### config.mk
export PLATFORM = asap7
export DESIGN_NAME = regfile_arbiter
export DESIGN_NICKNAME = d
export VERILOG_FILES = /design/src/rtl/regfile_arb_pkg.sv /design/src/rtl/rr_arbiter_2.sv /design/src/rtl/regfile_arbiter.sv
export SDC_FILE = /design/constraint.sdc
export NUM_CORES = 1
export LEC_CHECK = 0
export CAP_MARGIN = 5
export CORE_UTILIZATION = 47
export CORNER = WC
export CTS_CLUSTER_SIZE = 30
export DETAILED_ROUTE_END_ITERATION = 8
export DONT_BUFFER_PORTS = 1
export GPL_TIMING_DRIVEN = 0
export PLACE_DENSITY = 0.63
export SLEW_MARGIN = 10
export SYNTH_ARGS = -nofsm -noshare
export SYNTH_HDL_FRONTEND = slang
export SYNTH_SLANG_ARGS = --single-unit
export TNS_END_PERCENT = 30
### constraint.sdc
# times in ps, capacitances in fF
create_clock -name clk -period 542 [get_ports clk]
set_clock_uncertainty 5 [all_clocks]
set_input_delay 27.1 -clock clk [delete_from_list [all_inputs] [get_ports clk]]
set_output_delay 27.1 -clock clk [all_outputs]
set_load 1 [all_outputs]
### src/rtl/regfile_arb_pkg.sv
// Shared types and constants for the register-file arbiter.
//   state_t      : sequencer states (IDLE -> ACCESS -> RESP -> IDLE)
//   RESP_*       : response codes returned to requesters
//   PORT_A/B     : requester ids, also the encoding of last_gnt
package regfile_arb_pkg;

  typedef enum logic [1:0] {
    IDLE   = 2'd0,
    ACCESS = 2'd1,
    RESP   = 2'd2
  } state_t;

  localparam logic [1:0] RESP_OKAY   = 2'b00;
  localparam logic [1:0] RESP_SLVERR = 2'b10;

  localparam logic PORT_A = 1'b0;
  localparam logic PORT_B = 1'b1;

endpackage

### src/rtl/rr_arbiter_2.sv
// Two-requester round-robin grant logic, purely combinational.
//   req[1:0]  : request lines (bit 0 = port A, bit 1 = port B)
//   last_gnt  : id of the port granted most recently (register lives in parent)
//   en        : grants are only issued while enabled
//   gnt[1:0]  : one-hot grant, all zero when disabled or nobody requests
module rr_arbiter_2 (
  input  logic [1:0] req,
  input  logic       last_gnt,
  input  logic       en,
  output logic [1:0] gnt
);

  // NOTE: gnt gets a default before any branch so no path leaves it
  // unassigned, which would otherwise infer a latch.
  always_comb begin
    gnt = 2'b00;
    if (en) begin
      case (req)
        2'b01:   gnt = 2'b01;
        2'b10:   gnt = 2'b10;
        // On a tie the port that did not win last time goes first.
        2'b11:   gnt = last_gnt ? 2'b01 : 2'b10;
        default: gnt = 2'b00;
      endcase
    end
  end

endmodule

### src/rtl/regfile_arbiter.sv
// Shares one register-file read/write port pair between requester A
// (AXI-Lite slave side) and requester B (local/DMA master). Each accepted
// request becomes exactly one register-file access followed by a held
// response.
//   clk, rst_n              : clock, asynchronous active-low reset
//   {a,b}_valid/ready       : request handshake; ready is combinational in IDLE
//   {a,b}_we/addr/wdata/wstrb : request fields, held with valid
//   {a,b}_rsp_*             : response channel, held until rsp_ready
//   rf_wr_*                 : register-file write port (rf_wr_resp registered)
//   rf_rd_*                 : register-file read port (combinational result)
module regfile_arbiter
  import regfile_arb_pkg::*;
#(
  parameter  int DATA_WIDTH = 32,
  parameter  int NUM_REGS   = 16,
  localparam int ADDR_WIDTH = $clog2(NUM_REGS),
  localparam int STRB_WIDTH = DATA_WIDTH / 8
) (
  input  logic                  clk,
  input  logic                  rst_n,
  // port A
  input  logic                  a_valid,
  output logic                  a_ready,
  input  logic                  a_we,
  input  logic [ADDR_WIDTH-1:0] a_addr,
  input  logic [DATA_WIDTH-1:0] a_wdata,
  input  logic [STRB_WIDTH-1:0] a_wstrb,
  output logic                  a_rsp_valid,
  input  logic                  a_rsp_ready,
  output logic [DATA_WIDTH-1:0] a_rsp_data,
  output logic [1:0]            a_rsp_resp,
  // port B
  input  logic                  b_valid,
  output logic                  b_ready,
  input  logic                  b_we,
  input  logic [ADDR_WIDTH-1:0] b_addr,
  input  logic [DATA_WIDTH-1:0] b_wdata,
  input  logic [STRB_WIDTH-1:0] b_wstrb,
  output logic                  b_rsp_valid,
  input  logic                  b_rsp_ready,
  output logic [DATA_WIDTH-1:0] b_rsp_data,
  output logic [1:0]            b_rsp_resp,
  // register file
  output logic                  rf_wr_en,
  output logic [ADDR_WIDTH-1:0] rf_wr_addr,
  output logic [DATA_WIDTH-1:0] rf_wr_data,
  output logic [STRB_WIDTH-1:0] rf_wr_strb,
  input  logic [1:0]            rf_wr_resp,
  output logic                  rf_rd_en,
  output logic [ADDR_WIDTH-1:0] rf_rd_addr,
  input  logic [DATA_WIDTH-1:0] rf_rd_data,
  input  logic [1:0]            rf_rd_resp
);

  state_t                state;
  logic                  last_gnt;
  logic                  cmd_port;
  logic                  cmd_we;
  logic                  rsp_valid_q;
  logic [DATA_WIDTH-1:0] rsp_data_q;
  logic [1:0]            rsp_resp_q;
  logic [1:0]            rsp_resp_mux;

  logic [1:0]            gnt;
  logic                  sel_we;
  logic [ADDR_WIDTH-1:0] sel_addr;
  logic [DATA_WIDTH-1:0] sel_wdata;
  logic [STRB_WIDTH-1:0] sel_wstrb;
  logic                  rsp_ready_sel;

  rr_arbiter_2 u_arb (
    .req      ({b_valid, a_valid}),
    .last_gnt (last_gnt),
    .en       (state == IDLE),
    .gnt      (gnt)
  );

  assign a_ready = gnt[0];
  assign b_ready = gnt[1];

  // Fields of whichever port is being granted this cycle.
  assign sel_we    = gnt[1] ? b_we    : a_we;
  assign sel_addr  = gnt[1] ? b_addr  : a_addr;
  assign sel_wdata = gnt[1] ? b_wdata : a_wdata;
  assign sel_wstrb = gnt[1] ? b_wstrb : a_wstrb;

  assign rsp_ready_sel = (cmd_port == PORT_B) ? b_rsp_ready : a_rsp_ready;

  // The rf address/data/strobe registers double as the command latch, so the
  // rf port is driven straight from flops during ACCESS.
  // NOTE: all state below uses non-blocking assignments so every flop samples
  // pre-edge values regardless of statement order.
  always_ff @(posedge clk or negedge rst_n) begin
    if (!rst_n) begin
      state       <= IDLE;
      last_gnt    <= PORT_B;
      cmd_port    <= PORT_A;
      cmd_we      <= 1'b0;
      rf_wr_en    <= 1'b0;
      rf_rd_en    <= 1'b0;
      rf_wr_addr  <= '0;
      rf_rd_addr  <= '0;
      rf_wr_data  <= '0;
      rf_wr_strb  <= '0;
      rsp_valid_q <= 1'b0;
      rsp_data_q  <= '0;
      rsp_resp_q  <= RESP_OKAY;
    end else begin
      case (state)
        IDLE: begin
          if (|gnt) begin
            cmd_port   <= gnt[1];
            last_gnt   <= gnt[1];
            cmd_we     <= sel_we;
            rf_wr_en   <= sel_we;
            rf_rd_en   <= !sel_we;
            rf_wr_addr <= sel_addr;
            rf_rd_addr <= sel_addr;
            rf_wr_data <= sel_wdata;
            rf_wr_strb <= sel_wstrb;
            state      <= ACCESS;
          end
        end
        ACCESS: begin
          rf_wr_en    <= 1'b0;
          rf_rd_en    <= 1'b0;
          rsp_data_q  <= cmd_we ? '0 : rf_rd_data;
          rsp_resp_q  <= cmd_we ? RESP_OKAY : rf_rd_resp;
          rsp_valid_q <= 1'b1;
          state       <= RESP;
        end
        RESP: begin
          if (rsp_ready_sel) begin
            rsp_valid_q <= 1'b0;
            state       <= IDLE;
          end
        end
        default: state <= IDLE;
      endcase
    end
  end

  // Write responses come live from the rf: its registered response settled
  // after the ACCESS edge and cannot move while rf_wr_en is low.
  assign rsp_resp_mux = cmd_we ? rf_wr_resp : rsp_resp_q;

  assign a_rsp_valid = rsp_valid_q && (cmd_port == PORT_A);
  assign b_rsp_valid = rsp_valid_q && (cmd_port == PORT_B);
  assign a_rsp_data  = a_rsp_valid ? rsp_data_q   : '0;
  assign b_rsp_data  = b_rsp_valid ? rsp_data_q   : '0;
  assign a_rsp_resp  = a_rsp_valid ? rsp_resp_mux : 2'b00;
  assign b_rsp_resp  = b_rsp_valid ? rsp_resp_mux : 2'b00;

endmodule
==> results by stage, run 1 <==
Drt:
- The detail route stage leaves a number of antenna-violating nets equal to 0.
- The iteration-0 DRC count of the detailed router is 155.
- The final routed wire length divided by cell count is 1.96 um.
- The detailed router placed 5942 vias in this run.
- The total detailed-routing wirelength is 1.78 mm.
- After detailed routing, the number of vias per cell comes to 6.55.
- After detailed routing, the number of remaining DRC violations is 0.
- The number of detailed-routing iterations run before antenna repair is 4.

Power and ir drop:
- Power spread over the standard cell area amounts to 9900 nW/um^2.
- The maximum VDD drop is 0.00269 V.
- The internal power summed over all cells is 568 uW.
- Combinational logic is responsible for 60.7% of the overall power.
- For this design the total switching power over the nets is 320 uW.
- Of the total power, the share spent switching nets is 36.0%.
- In this run, flip-flops and latches consume 29.4% of the power.
- The clock network accounts for 10.0% of the total power.
- The design draws 890 uW.
- The leakage dissipation is 952 nW.

Synth:
- The total of warnings raised by yosys is 1.
- Dividing the synthesized area by the synthesized cell count gives 0.127 sq um.
- After synthesis, flip-flops and latches occupy 45.5% of the total area.
- After synthesis the netlist holds a flip-flop and latch count of 82.
- Yosys attributes the largest share of cell area to DFFASRHQNx1_ASAP7_75t_R, OR3x1_ASAP7_75t_R, AND3x1_ASAP7_75t_R.
- The total standard cell area after synthesis is 68.4 sq um.
- In the synthesized netlist, the number of instances is 538.
- The fraction of synthesized cell area taken by the top area cell type is 45.5%.
- The largest total area in the synthesized netlist belongs to DFFASRHQNx1_ASAP7_75t_R.
- The distinct cell type count of the synthesized netlist is 20.

Timing:
- Setup violations remaining at the end of the flow were counted as 0.
- The normalized max-slew margin is 47.2%.
- The transition time at the pin with the least slew margin is 169 ps.
- The count of final hold-check violations came to 0.
- Setup repair after global routing left no endpoint under its margin.
- The final worst hold slack is 6.50 ps.
- The final cycle utilization of the critical path is 88.6%.
- For the final routed database, the setup TNS stands at 0 ps.
- The fmax is 2.08 GHz.
- The final critical delay including setup and external delays is 480 ps.
- The number of max-slew violations in the final report is 0.

Clock tree:
- Buffers inserted to repair hold after CTS numbered 118.
- TritonCTS built the clock tree.
- In this run the post-CTS setup repair buffer count came out at 0.
- Clock-pin slew was measured on the worst setup and hold paths at 37 ps.
- The clock net in this run drives a total of 82 sinks.
- The H-tree was split into 3 levels.
- The number of buffers created by CTS is 9.
- The root cell of the clock tree is BUFx4_ASAP7_75t_R.
- The deepest clock path buffer count is 2.
- The later pin in the worst-skew pair is clocked with a latency of 93 ps.

Global route:
- The number of global-route vias before repair was 5459.
- Summed over all layers, the global routing overflow is 0.
- The overall global routing resource usage is 10.4%.
- Entering global routing, the biggest net connects 83 pins.
- The first global-routing pass estimated 2.63 mm of wire.

Die:
- Once the floorplan was initialized, standard cells occupied 48.0% of the core.
- Pin placement for this block handled 242 I/O pins.
- The die is 14.1 um tall.
- The die is 14.1 um wide.
- The floorplan step defined a die boundary enclosing 198 sq um.
- The floorplan row count is 44.
- The core region is 142 sq um.

Layout:
- After the last flow step, the layout net total stands at 939.
- Measured on the finished design, the core utilization comes to 63.1%.
- Compared with the post-synthesis result, the final layout area differs by 31.5%.
- Cells with a size suffix above 1 make up 45.5% of the layout.
- 0 antenna diodes ended up in the layout.

Flow run:
- The tool flagged a number of max-cap violations equal to 0.

Worst setup path:
- The endpoint type of the worst setup path is a register.
- Together, buffers and inverters on the worst path number 4.
- The startpoint type of the worst setup path is a register.
- The kind of cell adding the most delay to the critical path is buffers and inverters.
- Data arrives at the worst endpoint at 563 ps.
- The cell occurring most often along the worst timing path is BUFx2_ASAP7_75t_R.
- The critical path goes through AND3x4 -> OAI21x1 -> INVx3 -> BUFx2 -> OR3x1 -> OA211x2 -> BUFx2 -> BUFx3.
- The setup path with the least slack is of type register to register.
- The largest single stage delay on the critical path is 128 ps.
- The data required time of the critical path is 624 ps.
- Of all nets on the critical path, the largest fanout is 10.
- The slowest cell on the critical path is DFFASRHQNx1_ASAP7_75t_R.

Status:
- The run finished with clean final reports.

Placement:
- The half-perimeter wire length of the detailed placement result is 1.25 mm.
- At the end of routability-driven placement, the weighted congestion stood at 0.572.
- The number of buffers added on ports is 0.

Worst hold path:
- The tightest min-delay check is of the input port to register type.
[path summary, 6_finish.rpt]
check	start	to	slack (ps)	cells past startpoint
max in group asynchronous	rst_n	last_gnt$_DFFE_PN1P_	424	4
min in group asynchronous	rst_n	rf_wr_data[18]$_DFFE_PN0P_	24	4
worst max register to register	state[1]$_DFFE_PN0P_	rf_wr_data[12]$_DFFE_PN0P_	62	8
worst min-delay path	b_wstrb[2]	rf_wr_strb[2]$_DFFE_PN0P_	6	3
worst min register to register	state[0]$_DFFE_PN0P_	rsp_valid_q$_DFFE_PN0P_	90	1
worst max-delay path	state[1]$_DFFE_PN0P_	rf_wr_data[12]$_DFFE_PN0P_	62	8
[synth_stat cells]
library cell and count:
INVx1_ASAP7_75t_R 83, OR2x2_ASAP7_75t_R 1, AND3x4_ASAP7_75t_R 1, OR3x1_ASAP7_75t_R 81, OA211x2_ASAP7_75t_R 41, BUFx3_ASAP7_75t_R 48
INVx3_ASAP7_75t_R 1, AOI21x1_ASAP7_75t_R 1, AND2x2_ASAP7_75t_R 42, OA21x2_ASAP7_75t_R 1, AOI22x1_ASAP7_75t_R 1, TIEHIx1_ASAP7_75t_R 1
DFFASRHQNx1_ASAP7_75t_R 82, OAI21x1_ASAP7_75t_R 4, AOI211x1_ASAP7_75t_R 1, AND3x1_ASAP7_75t_R 68, AO21x1_ASAP7_75t_R 38, NOR2x1_ASAP7_75t_R 2
BUFx2_ASAP7_75t_R 38, NAND2x1_ASAP7_75t_R 3
[layer usage]
metal  wire [um]  part of all wire [%]  track usage [%]  vias to the layer above
M5           140                   7.9             5.30                        2
M4           251                    14             6.07                      145
M2           567                    32             20.9                     3082
M3           817                    46             19.5                      514
M7             0                     0                0                        -
M1             -                     -                -                     2197
M6             0                     0                0                        2
[worst reg2reg max path, stage delays in order, from the launching register on]
cell and delay (ps):
DFFASRHQNx1_ASAP7_75t_R 128, AND3x4_ASAP7_75t_R 64, OAI21x1_ASAP7_75t_R 31, INVx3_ASAP7_75t_R 32, BUFx2_ASAP7_75t_R 53, OR3x1_ASAP7_75t_R 52, OA211x2_ASAP7_75t_R 53, BUFx2_ASAP7_75t_R 31
BUFx3_ASAP7_75t_R 25
[flip-flops by register name, indices dropped and copies added, names as in the netlist, 2 cells and up]
| signal | flops |
|---|---|
| rsp_data_q | 32 |
| rf_wr_strb | 4 |
| rsp_resp_q | 2 |
| rf_rd_addr | 4 |
| rf_wr_data | 32 |
| state | 2 |
[power by group through the flow]
| stage | combinational, mW | sequential (mW) | clock [mW] |
|---|---|---|---|
| floorplan | 0.396 | 0.262 | 0 |
| global placement | 0.442 | 0.265 | 0 |
| detailed placement | 0.446 | 0.265 | 0 |
| CTS | 0.500 | 0.261 | 0.0902 |
| global route | 0.567 | 0.265 | 0.0951 |
| finish | 0.540 | 0.261 | 0.0887 |
[placed cells by master (no fill, tap or decap)]
cell	n
OA211x2_ASAP7_75t_R	41
OR3x1_ASAP7_75t_R	81
OA21x2_ASAP7_75t_R	1
BUFx4_ASAP7_75t_R	9
AOI211x1_ASAP7_75t_R	1
DFFASRHQNx1_ASAP7_75t_R	82
OR2x2_ASAP7_75t_R	1
AND3x4_ASAP7_75t_R	1
BUFx2_ASAP7_75t_R	223
AND3x1_ASAP7_75t_R	68
AOI21x1_ASAP7_75t_R	1
BUFx3_ASAP7_75t_R	48
BUFx10_ASAP7_75t_R	2
INVx1_ASAP7_75t_R	83
INVx3_ASAP7_75t_R	2
OAI21x1_ASAP7_75t_R	4
NAND2x1_ASAP7_75t_R	3
AO21x1_ASAP7_75t_R	38
AOI22x1_ASAP7_75t_R	1
AND2x2_ASAP7_75t_R	42
BUFx8_ASAP7_75t_R	3
TIEHIx1_ASAP7_75t_R	82
NOR2x1_ASAP7_75t_R	2
[kinds of logic (layout without fill, tap and decap cells)]
| logic type | after synthesis | after routing | synth area share (%) |
|---|---|---|---|
| compound gates | 87 | 87 | 13.3 |
| flops | 82 | 82 | 45.5 |
| other cells | 1 | 82 | 0.0640 |
| buf+inv | 170 | 370 | 15.6 |
| simple gates | 198 | 198 | 25.5 |
[through the flow]
step	std cells	worst slack (ps)	area [sq um]
final	907	61.6	89.9
after global routing	907	43.8	89.9
after CTS	840	70.3	85.0
after detailed placement	707	97.4	74.5
after global placement	707	100	74.5
after floorplan	619	132	71.9
[final cells by class]
cell class	count	area, sq um
Clock inverter	1	0.0729
Sequential cell	82	31.1
Tap cell	88	2.57
Timing Repair Buffer	185	13.7
Inverter	84	3.70
Buffer	86	6.97
Fill cell	792	52.5
Multi-Input combinational cell	285	26.6
Tie cell	82	3.59
Clock buffer	14	1.65
No activity file was read; power rests on OpenSTA's default activity.
==> inputs of run 2 (changes only) <==
--- a/config.mk
+++ b/config.mk
@@ -11,8 +11,9 @@
 export CTS_CLUSTER_SIZE = 30
 export DETAILED_ROUTE_END_ITERATION = 8
 export DONT_BUFFER_PORTS = 1
-export GPL_TIMING_DRIVEN = 0
+export MAX_ROUTING_LAYER = M5
 export PLACE_DENSITY = 0.63
+export RECOVER_POWER = 50
 export SLEW_MARGIN = 10
 export SYNTH_ARGS = -nofsm -noshare
 export SYNTH_HDL_FRONTEND = slang
==> results by stage, run 2 (synthesized netlist as in run 1, its figures left out) <==
Status:
- The flow ran to the end, but the final reports show violations.
- The checks that failed: slew limit.

Worst setup path:
- STA classifies the critical path startpoint as a register.
- The biggest fanout along the worst timing path came to 25 (+15).
- The buffering stage count on the worst path with inverters included is 1 (-3).
- The worst setup path is of the register to output port kind.
- STA classifies the critical path endpoint as an output port.
- The arrival time of data at the critical path endpoint is 469 ps (-94 ps).
- The data required time of the critical path came to 510 ps (-114 ps).
- The slowest cell on the critical path is DFFASRHQNx1_ASAP7_75t_R.
- The kind of cell adding the most delay to the critical path is flip-flops.
- The critical path goes through NOR2x2 -> BUFx3 -> AND2x2.
- The largest stage delay on the critical path was 172 ps (+44 ps).

Die:
- The core box area is 142 sq um (unchanged).
- The floorplan row count is 44 (unchanged).
- The I/O pin count is 242 (unchanged).
- The initial cell density of the core is 48.0% (unchanged).
- The chip width came to 14.1 um (unchanged).
- The height of the die is 14.1 um (unchanged).
- The die outline area is 198 sq um (unchanged).

Layout:
- The largest registers in the layout are rf_wr_data: 32 flops, rsp_data_q: 32 flops.
- The post-layout net count came to 912 (-2.9%).
- Leaving out fill and tap cells, the most frequent cell in the layout is BUFx2_ASAP7_75t_R.
- The fraction of final layout cells with drive strength greater than 1 is 44.0% (-1.5 points).
- The post-layout instance count excluding filler cells is 881 (-2.9%).
- The final standard cell utilization of the core is 61.4% (-1.7 points).
- The library cells used most frequently in the layout, excluding fill and tap cells, are BUFx2_ASAP7_75t_R, INVx1_ASAP7_75t_R, DFFASRHQNx1_ASAP7_75t_R, TIEHIx1_ASAP7_75t_R, OR3x1_ASAP7_75t_R.
- The post-synthesis to final-layout area growth is 28.0%.
- The layout filler cell count is 741 (-6.4%).
- The final design instance area without fill came to 87.5 sq um (-2.7%).
- The number of diodes added for antenna fixing is 0 (unchanged).

Timing:
- The count of final hold-check violations is 0 (unchanged).
- The transition time at the pin with the least slew margin is 549 ps (+380 ps).
- The number of max-slew violations in the final report is 83 (+83).
- The final setup violation count is 0 (unchanged).
- The aggregate negative setup slack is 0 ps (unchanged).
- The final cycle utilization of the critical path is 92.4% (+3.7 points).
- The fmax is 2.00 GHz (-4.1%).
- Setup repair after global routing left no endpoint under its margin.
- The final critical delay including setup and external delays was 501 ps (+20.3 ps).
- The normalized max-slew margin came to -71.5% (-120 points).

Global route:
- The maximum number of pins on one net before global-route repair is 85 (+2.4%).
- The number of global-route vias before repair is 5066 (-7.2%).
- The first-pass GRT wire length is 2.43 mm (-7.4%).
- The overall overflow remaining after global route is 0 (unchanged).
- The overall global routing resource usage is 12.5% (+2.0 points).

Drt:
- The detailed-route via count is 5790 (-2.6%).
- The iteration-0 DRC count of the detailed router is 111 (-28%).
- The total detailed-routing wirelength was 1.72 mm (-3.4%).
- The wire length on M3 is 784 um (-4.0%).
- The final routed wire length divided by cell count is 1.95 um (-0.58%).
- The M4 layer wire length in the routed design came to 227 um (-9.6%).
- The number of detailed-routing iterations run before antenna repair was 4 (unchanged).
- The wire length on M2 is 558 um (-1.6%).
- The post-detailed-route count of antenna-violating nets is 0 (unchanged).
- The number of DRC violations after detailed routing is 0 (unchanged).
- The detail-routed via count per cell was 6.57 (+0.32%).

Power and ir drop:
- The maximum VDD drop was 0.00230 V (-15%).
- The leakage dissipation came to 917 nW (-3.7%).
- The power density over cell area was 9540 nW/um^2 (-3.7%).

Placement:
- The number of buffers added on ports was 0 (unchanged).
- The half-perimeter wire length of the detailed placement result is 1.10 mm (-12%).
- The instance area at placement is 68.4 sq um (-8.1%).
- The weighted congestion at the end of routability-driven global placement was 0.617 (+7.9%).
- The placed cell count came to 632 (-11%).

Clock tree:
- The number of setup buffers added after CTS is 0 (unchanged).
- The clock latency on the worst-skew pair is 92 ps (about the same).
- The CTS clock-pin slew for the worst setup and hold paths is 36 ps (about the same).
- The deepest clock path buffer count is 2 (unchanged).
- The tree is rooted in a BUFx4_ASAP7_75t_R.
- The number of buffers created by CTS is 9 (unchanged).
- The CTS tree is built.
- The H-tree depth came to 3 (unchanged).
- The total clock sinks is 82 (unchanged).

Flow run:
- The number of max-cap violations came to 0 (unchanged).

Worst hold path:
- The class of the worst hold path is input port to register.
run 2: changes by cell type in the layout (fill, tap and decap cells not counted):
cell / before / now
INVx1_ASAP7_75t_R: 83 / 82
BUFx2_ASAP7_75t_R: 223 / 239
INVx3_ASAP7_75t_R: 2 / 0
INVx4_ASAP7_75t_R: 0 / 2
INVx2_ASAP7_75t_R: 0 / 2
BUFx4_ASAP7_75t_R: 9 / 10
NOR2x1_ASAP7_75t_R: 2 / 1
BUFx3_ASAP7_75t_R: 48 / 3
NOR2x2_ASAP7_75t_R: 0 / 1
BUFx5_ASAP7_75t_R: 0 / 1
run 2: final timing paths:
path                                       from                          to  slack [ps]  depth (start not counted)
setup / recovery           cmd_port$_DFFE_PN0P_               b_rsp_resp[0]          41                          3
hold / removal                      a_rsp_ready     rsp_valid_q$_DFFE_PN0P_           3                          4
setup reg to reg           state[1]$_DFFE_PN0P_   rf_wr_strb[0]$_DFFE_PN0P_          43                          7
hold reg to reg            state[0]$_DFFE_PN0P_     rsp_valid_q$_DFFE_PN0P_          88                          1
max in group asynchronous                 rst_n        last_gnt$_DFFE_PN1P_         189                          4
min in group asynchronous                 rst_n  rf_wr_data[11]$_DFFE_PN0P_         134                          4
run 2: what timing repair did:
item	in CTS	in global routing
setup endpoints to repair	0	25
endpoints found under the hold margin	164	40
hold buffers	132	101
run 2: final cells by class:
type	count	area, sq um	share of cell area [%]
tie cells	82	3.59	4.10
multi-input cells	285	26.6	30.4
clock buffers	14	1.85	2.12
repair buffers	244	17.9	20.5
flip-flops and latches	82	31.1	35.5
well taps	88	2.57	2.93
clock inverters	2	0.175	0.200
inverters	84	3.70	4.23
run 2: layer usage:
metal	track usage [%]	share of wire, %
M5	5.43	8.4
M7	-	0
M3	17.8	46
M6	-	0
M4	4.29	13
M2	19.9	33
run 2: worst register-to-register path, stage by stage (launching register included):
cell,delay [ps]
DFFASRHQNx1_ASAP7_75t_R,126
AND3x4_ASAP7_75t_R,62
OAI21x1_ASAP7_75t_R,16
BUFx3_ASAP7_75t_R,89
OR3x1_ASAP7_75t_R,80
BUFx2_ASAP7_75t_R,27
OA211x2_ASAP7_75t_R,38
BUFx2_ASAP7_75t_R,28
run 2: stage by stage:
stage,setup WS [ps],hold slack [ps],power (mW)
2_1_floorplan,132,-20.7,0.658
3_3_place_gp,92.4,-3.83,0.610
3_5_place_dp,82.2,-5.45,0.614
4_1_cts,8.85,-22.3,0.774
5_1_grt,8.23,-0.978,0.867
6_report,41.3,3.07,0.834
run 2: power breakdown:
group / switching, mW / internal, mW / leakage (nW)
logic: 0.231 / 0.235 / 685
clock network: 0.0468 / 0.0514 / 36.1
registers: 0.0313 / 0.238 / 196
==> inputs of run 3 (changes only) <==
--- a/config.mk
+++ b/config.mk
@@ -5,14 +5,13 @@
 export SDC_FILE = /design/constraint.sdc
 export NUM_CORES = 1
 export LEC_CHECK = 0
-export CAP_MARGIN = 5
-export CORE_UTILIZATION = 47
+export CORE_UTILIZATION = 55
 export CORNER = WC
 export CTS_CLUSTER_SIZE = 30
 export DETAILED_ROUTE_END_ITERATION = 8
 export DONT_BUFFER_PORTS = 1
 export MAX_ROUTING_LAYER = M5
-export PLACE_DENSITY = 0.63
+export PLACE_DENSITY = 0.72
 export RECOVER_POWER = 50
 export SLEW_MARGIN = 10
 export SYNTH_ARGS = -nofsm -noshare
==> results by stage, run 3 (synthesized netlist as in run 1, its figures left out) <==
Global route:
- The number of global-route vias before repair is 5108 (+0.83%).
- The maximum number of pins on one net before global-route repair came to 85 (unchanged).
- The overall overflow remaining after global route was 0 (unchanged).
- The overall global routing resource usage is 14.5% (+2.0 points).
- The first-pass GRT wire length came to 2.52 mm (+3.7%).

Power and ir drop:
- The maximum VDD drop came to 0.00545 V (+140%).
- The leakage dissipation was 847 nW (-7.7%).
- The power density over cell area is 9400 nW/um^2 (-1.4%).

Timing:
- The final cycle utilization of the critical path is 90.5% (-1.8 points).
- Setup repair after global routing left no endpoint under its margin.
- The final worst hold slack is 5.62 ps (+2.55 ps).
- The final critical delay including setup and external delays is 491 ps (-9.93 ps).
- The fmax is 2.04 GHz (+2.0%).
- The final setup violation count was 0 (unchanged).
- The normalized max-slew margin came to -70.2% (+1.4 points).
- The count of final hold-check violations is 0 (unchanged).
- The number of max-slew violations in the final report is 82 (-1.2%).
- The aggregate negative setup slack is 0 ps (unchanged).
- The transition time at the pin with the least slew margin came to 545 ps (-4.32 ps).

Drt:
- The total detailed-routing wirelength is 1.67 mm (-2.4%).
- The number of DRC violations after detailed routing is 0 (unchanged).
- The iteration-0 DRC count of the detailed router was 175 (+58%).
- The post-detailed-route count of antenna-violating nets was 0 (unchanged).
- The M4 layer wire length in the routed design is 234 um (+3.1%).
- The wire length on M2 was 538 um (-3.6%).
- The detailed-route via count is 5669 (-2.1%).
- The final routed wire length divided by cell count is 2.02 um (+3.7%).
- The number of detailed-routing iterations run before antenna repair came to 6 (+2).
- The detail-routed via count per cell is 6.84 (+4.1%).
- The wire length on M3 is 774 um (-1.3%).

Worst setup path:
- The worst setup path is launched from a register.
- The largest stage delay on the critical path is 124 ps (-48 ps).
- The slowest cell on the critical path is DFFASRHQNx1_ASAP7_75t_R.
- The worst setup path is captured at a register.
- The most critical setup path has its startpoint at state[1]$_DFFE_PN0P_.
- The cell count along the critical path came to 7 (+4).
- The setup path with the least slack is of type register to register.
- The cell count of the worst reg-to-reg path is 7 (unchanged).
- In this run the worst setup path terminates at cmd_we$_DFFE_PN0P_.
- The cell occurring most often along the worst timing path is BUFx2_ASAP7_75t_R.
- The arrival time of data at the critical path endpoint is 549 ps (+80 ps).
- The data required time of the critical path is 600 ps (+90 ps).
- The buffering stage count on the worst path with inverters included came to 3 (+2).
- The kind of cell adding the most delay to the critical path is buffers and inverters.
- The endpoint of the worst register-to-register path is cmd_we$_DFFE_PN0P_.
- In this run the critical register-to-register path is launched from state[1]$_DFFE_PN0P_.
- The biggest fanout along the worst timing path came to 25 (unchanged).
- The register-to-register setup slack is 51 ps (+9 ps).
- The critical path goes through AND3x4 -> OAI21x1 -> BUFx2 -> AOI211x1 -> BUFx2 -> AOI21x1 -> BUFx2.

Layout:
- The library cells used most frequently in the layout, excluding fill and tap cells, are BUFx2_ASAP7_75t_R, INVx1_ASAP7_75t_R, DFFASRHQNx1_ASAP7_75t_R, TIEHIx1_ASAP7_75t_R, OR3x1_ASAP7_75t_R.
- The number of diodes added for antenna fixing is 0 (unchanged).
- The post-layout net count is 871 (-4.5%).
- The largest registers in the layout are rf_wr_data: 32 flops, rsp_data_q: 32 flops.
- The layout filler cell count came to 631 (-15%).
- The fraction of final layout cells with drive strength greater than 1 is 40.5% (-3.6 points).
- The area used by sequential logic in the layout is 31.1 sq um (unchanged).
- Leaving out fill and tap cells, the most frequent cell in the layout is BUFx2_ASAP7_75t_R.
- The area occupied by multi-input gates is 26.6 sq um (-0.22%).
- The post-layout instance count excluding filler cells is 829 (-5.9%).
- Relative to the synthesized area, the layout overhead comes to 22.5%.
- The final design instance area without fill is 83.8 sq um (-4.3%).

Die:
- The die outline area is 173 sq um (-13%).
- The chip width is 13.1 um (-6.5%).
- The initial cell density of the core is 57.2% (+9.2 points).
- The floorplan row count came to 40 (-9.1%).
- The core box area is 120 sq um (-16%).
- The height of the die is 13.1 um (-6.5%).
- The I/O pin count is 242 (unchanged).

Clock tree:
- The number of buffers created by CTS is 9 (unchanged).
- The deepest clock path buffer count is 2 (unchanged).
- The number of setup buffers added after CTS was 0 (unchanged).
- The CTS clock-pin slew for the worst setup and hold paths was 34 ps (-3 ps).
- The root cell of the clock tree is BUFx4_ASAP7_75t_R.
- The total clock sinks was 82 (unchanged).
- The clock latency on the worst-skew pair is 90 ps (-2 ps).
- TritonCTS built the clock tree.
- The H-tree depth is 3 (unchanged).

Placement:
- The weighted congestion at the end of routability-driven global placement is 0.593 (-3.9%).
- The half-perimeter wire length of the detailed placement result is 1.10 mm (about the same).
- The number of buffers added on ports is 0 (unchanged).
- The instance area at placement is 68.4 sq um (about the same).
- The placed cell count is 626 (-0.95%).

Status:
- The flow ran to the end, but the final reports show violations.
- The checks that failed: slew limit.

Flow run:
- The number of max-cap violations is 0 (unchanged).

Worst hold path:
- The min-delay analysis places its worst path in the category input port to register.
run 3: worst min path at each step:
stage,from,depth (start not counted),endpoint,slack [ps]
2_1_floorplan,rst_n,0,last_gnt$_DFFE_PN1P_,-21
3_3_place_gp,rst_n,0,last_gnt$_DFFE_PN1P_,-6
3_5_place_dp,rst_n,0,last_gnt$_DFFE_PN1P_,-5
4_1_cts,a_wstrb[1],2,rf_wr_strb[1]$_DFFE_PN0P_,-19
5_1_grt,b_wdata[9],3,rf_wr_data[9]$_DFFE_PN0P_,0.3
6_report,rf_rd_data[21],4,rsp_data_q[21]$_DFFE_PN0P_,6
run 3: where the power goes:
group          internal [mW]  leakage [nW]  switching, mW
Sequential             0.238           196         0.0283
Combinational          0.215           626          0.225
Clock                 0.0367          25.5         0.0435
Total                  0.489           847          0.297
run 3: timing repair:
item,CTS,global route
setup endpoints to repair,0,0
hold endpoints to repair,164,33
hold buffers,130,60
run 3: metal layers:
layer	vias to the layer above	share of wire [%]	GRT usage, %
M5	0	7.5	5.89
M2	2906	32	24.1
M3	556	46	21.1
M6	0	0	-
M4	148	14	3.89
M1	2059	-	-
M7	-	0	-
run 3: area by class of cell:
type / instances / share of cell area (%)
multi-input combinational: 285 / 31.7
tie: 82 / 4.28
inverter: 84 / 4.42
sequential: 82 / 37.1
clock buffer: 11 / 1.58
clock inverter: 2 / 0.174
timing repair buffer: 203 / 17.9
tap: 80 / 2.79
run 3: worst register-to-register path: cells and delay by family (launching register included):
family | cells | stage delay (ps)
buffers and inverters | 3 | 178
AOI/OAI and AO/OA | 3 | 94
and+or+nand+nor | 1 | 62
DFF | 1 | 124
run 3: per-stage QoR:
step	setup slack (ps)	power [mW]	util, %
2_1_floorplan	132	0.658	-
3_3_place_gp	104	0.611	57.2
6_report	51.2	0.787	70.1
3_5_place_dp	93.6	0.617	57.2
4_1_cts	54.6	0.750	66.6
5_1_grt	35.7	0.820	70.1
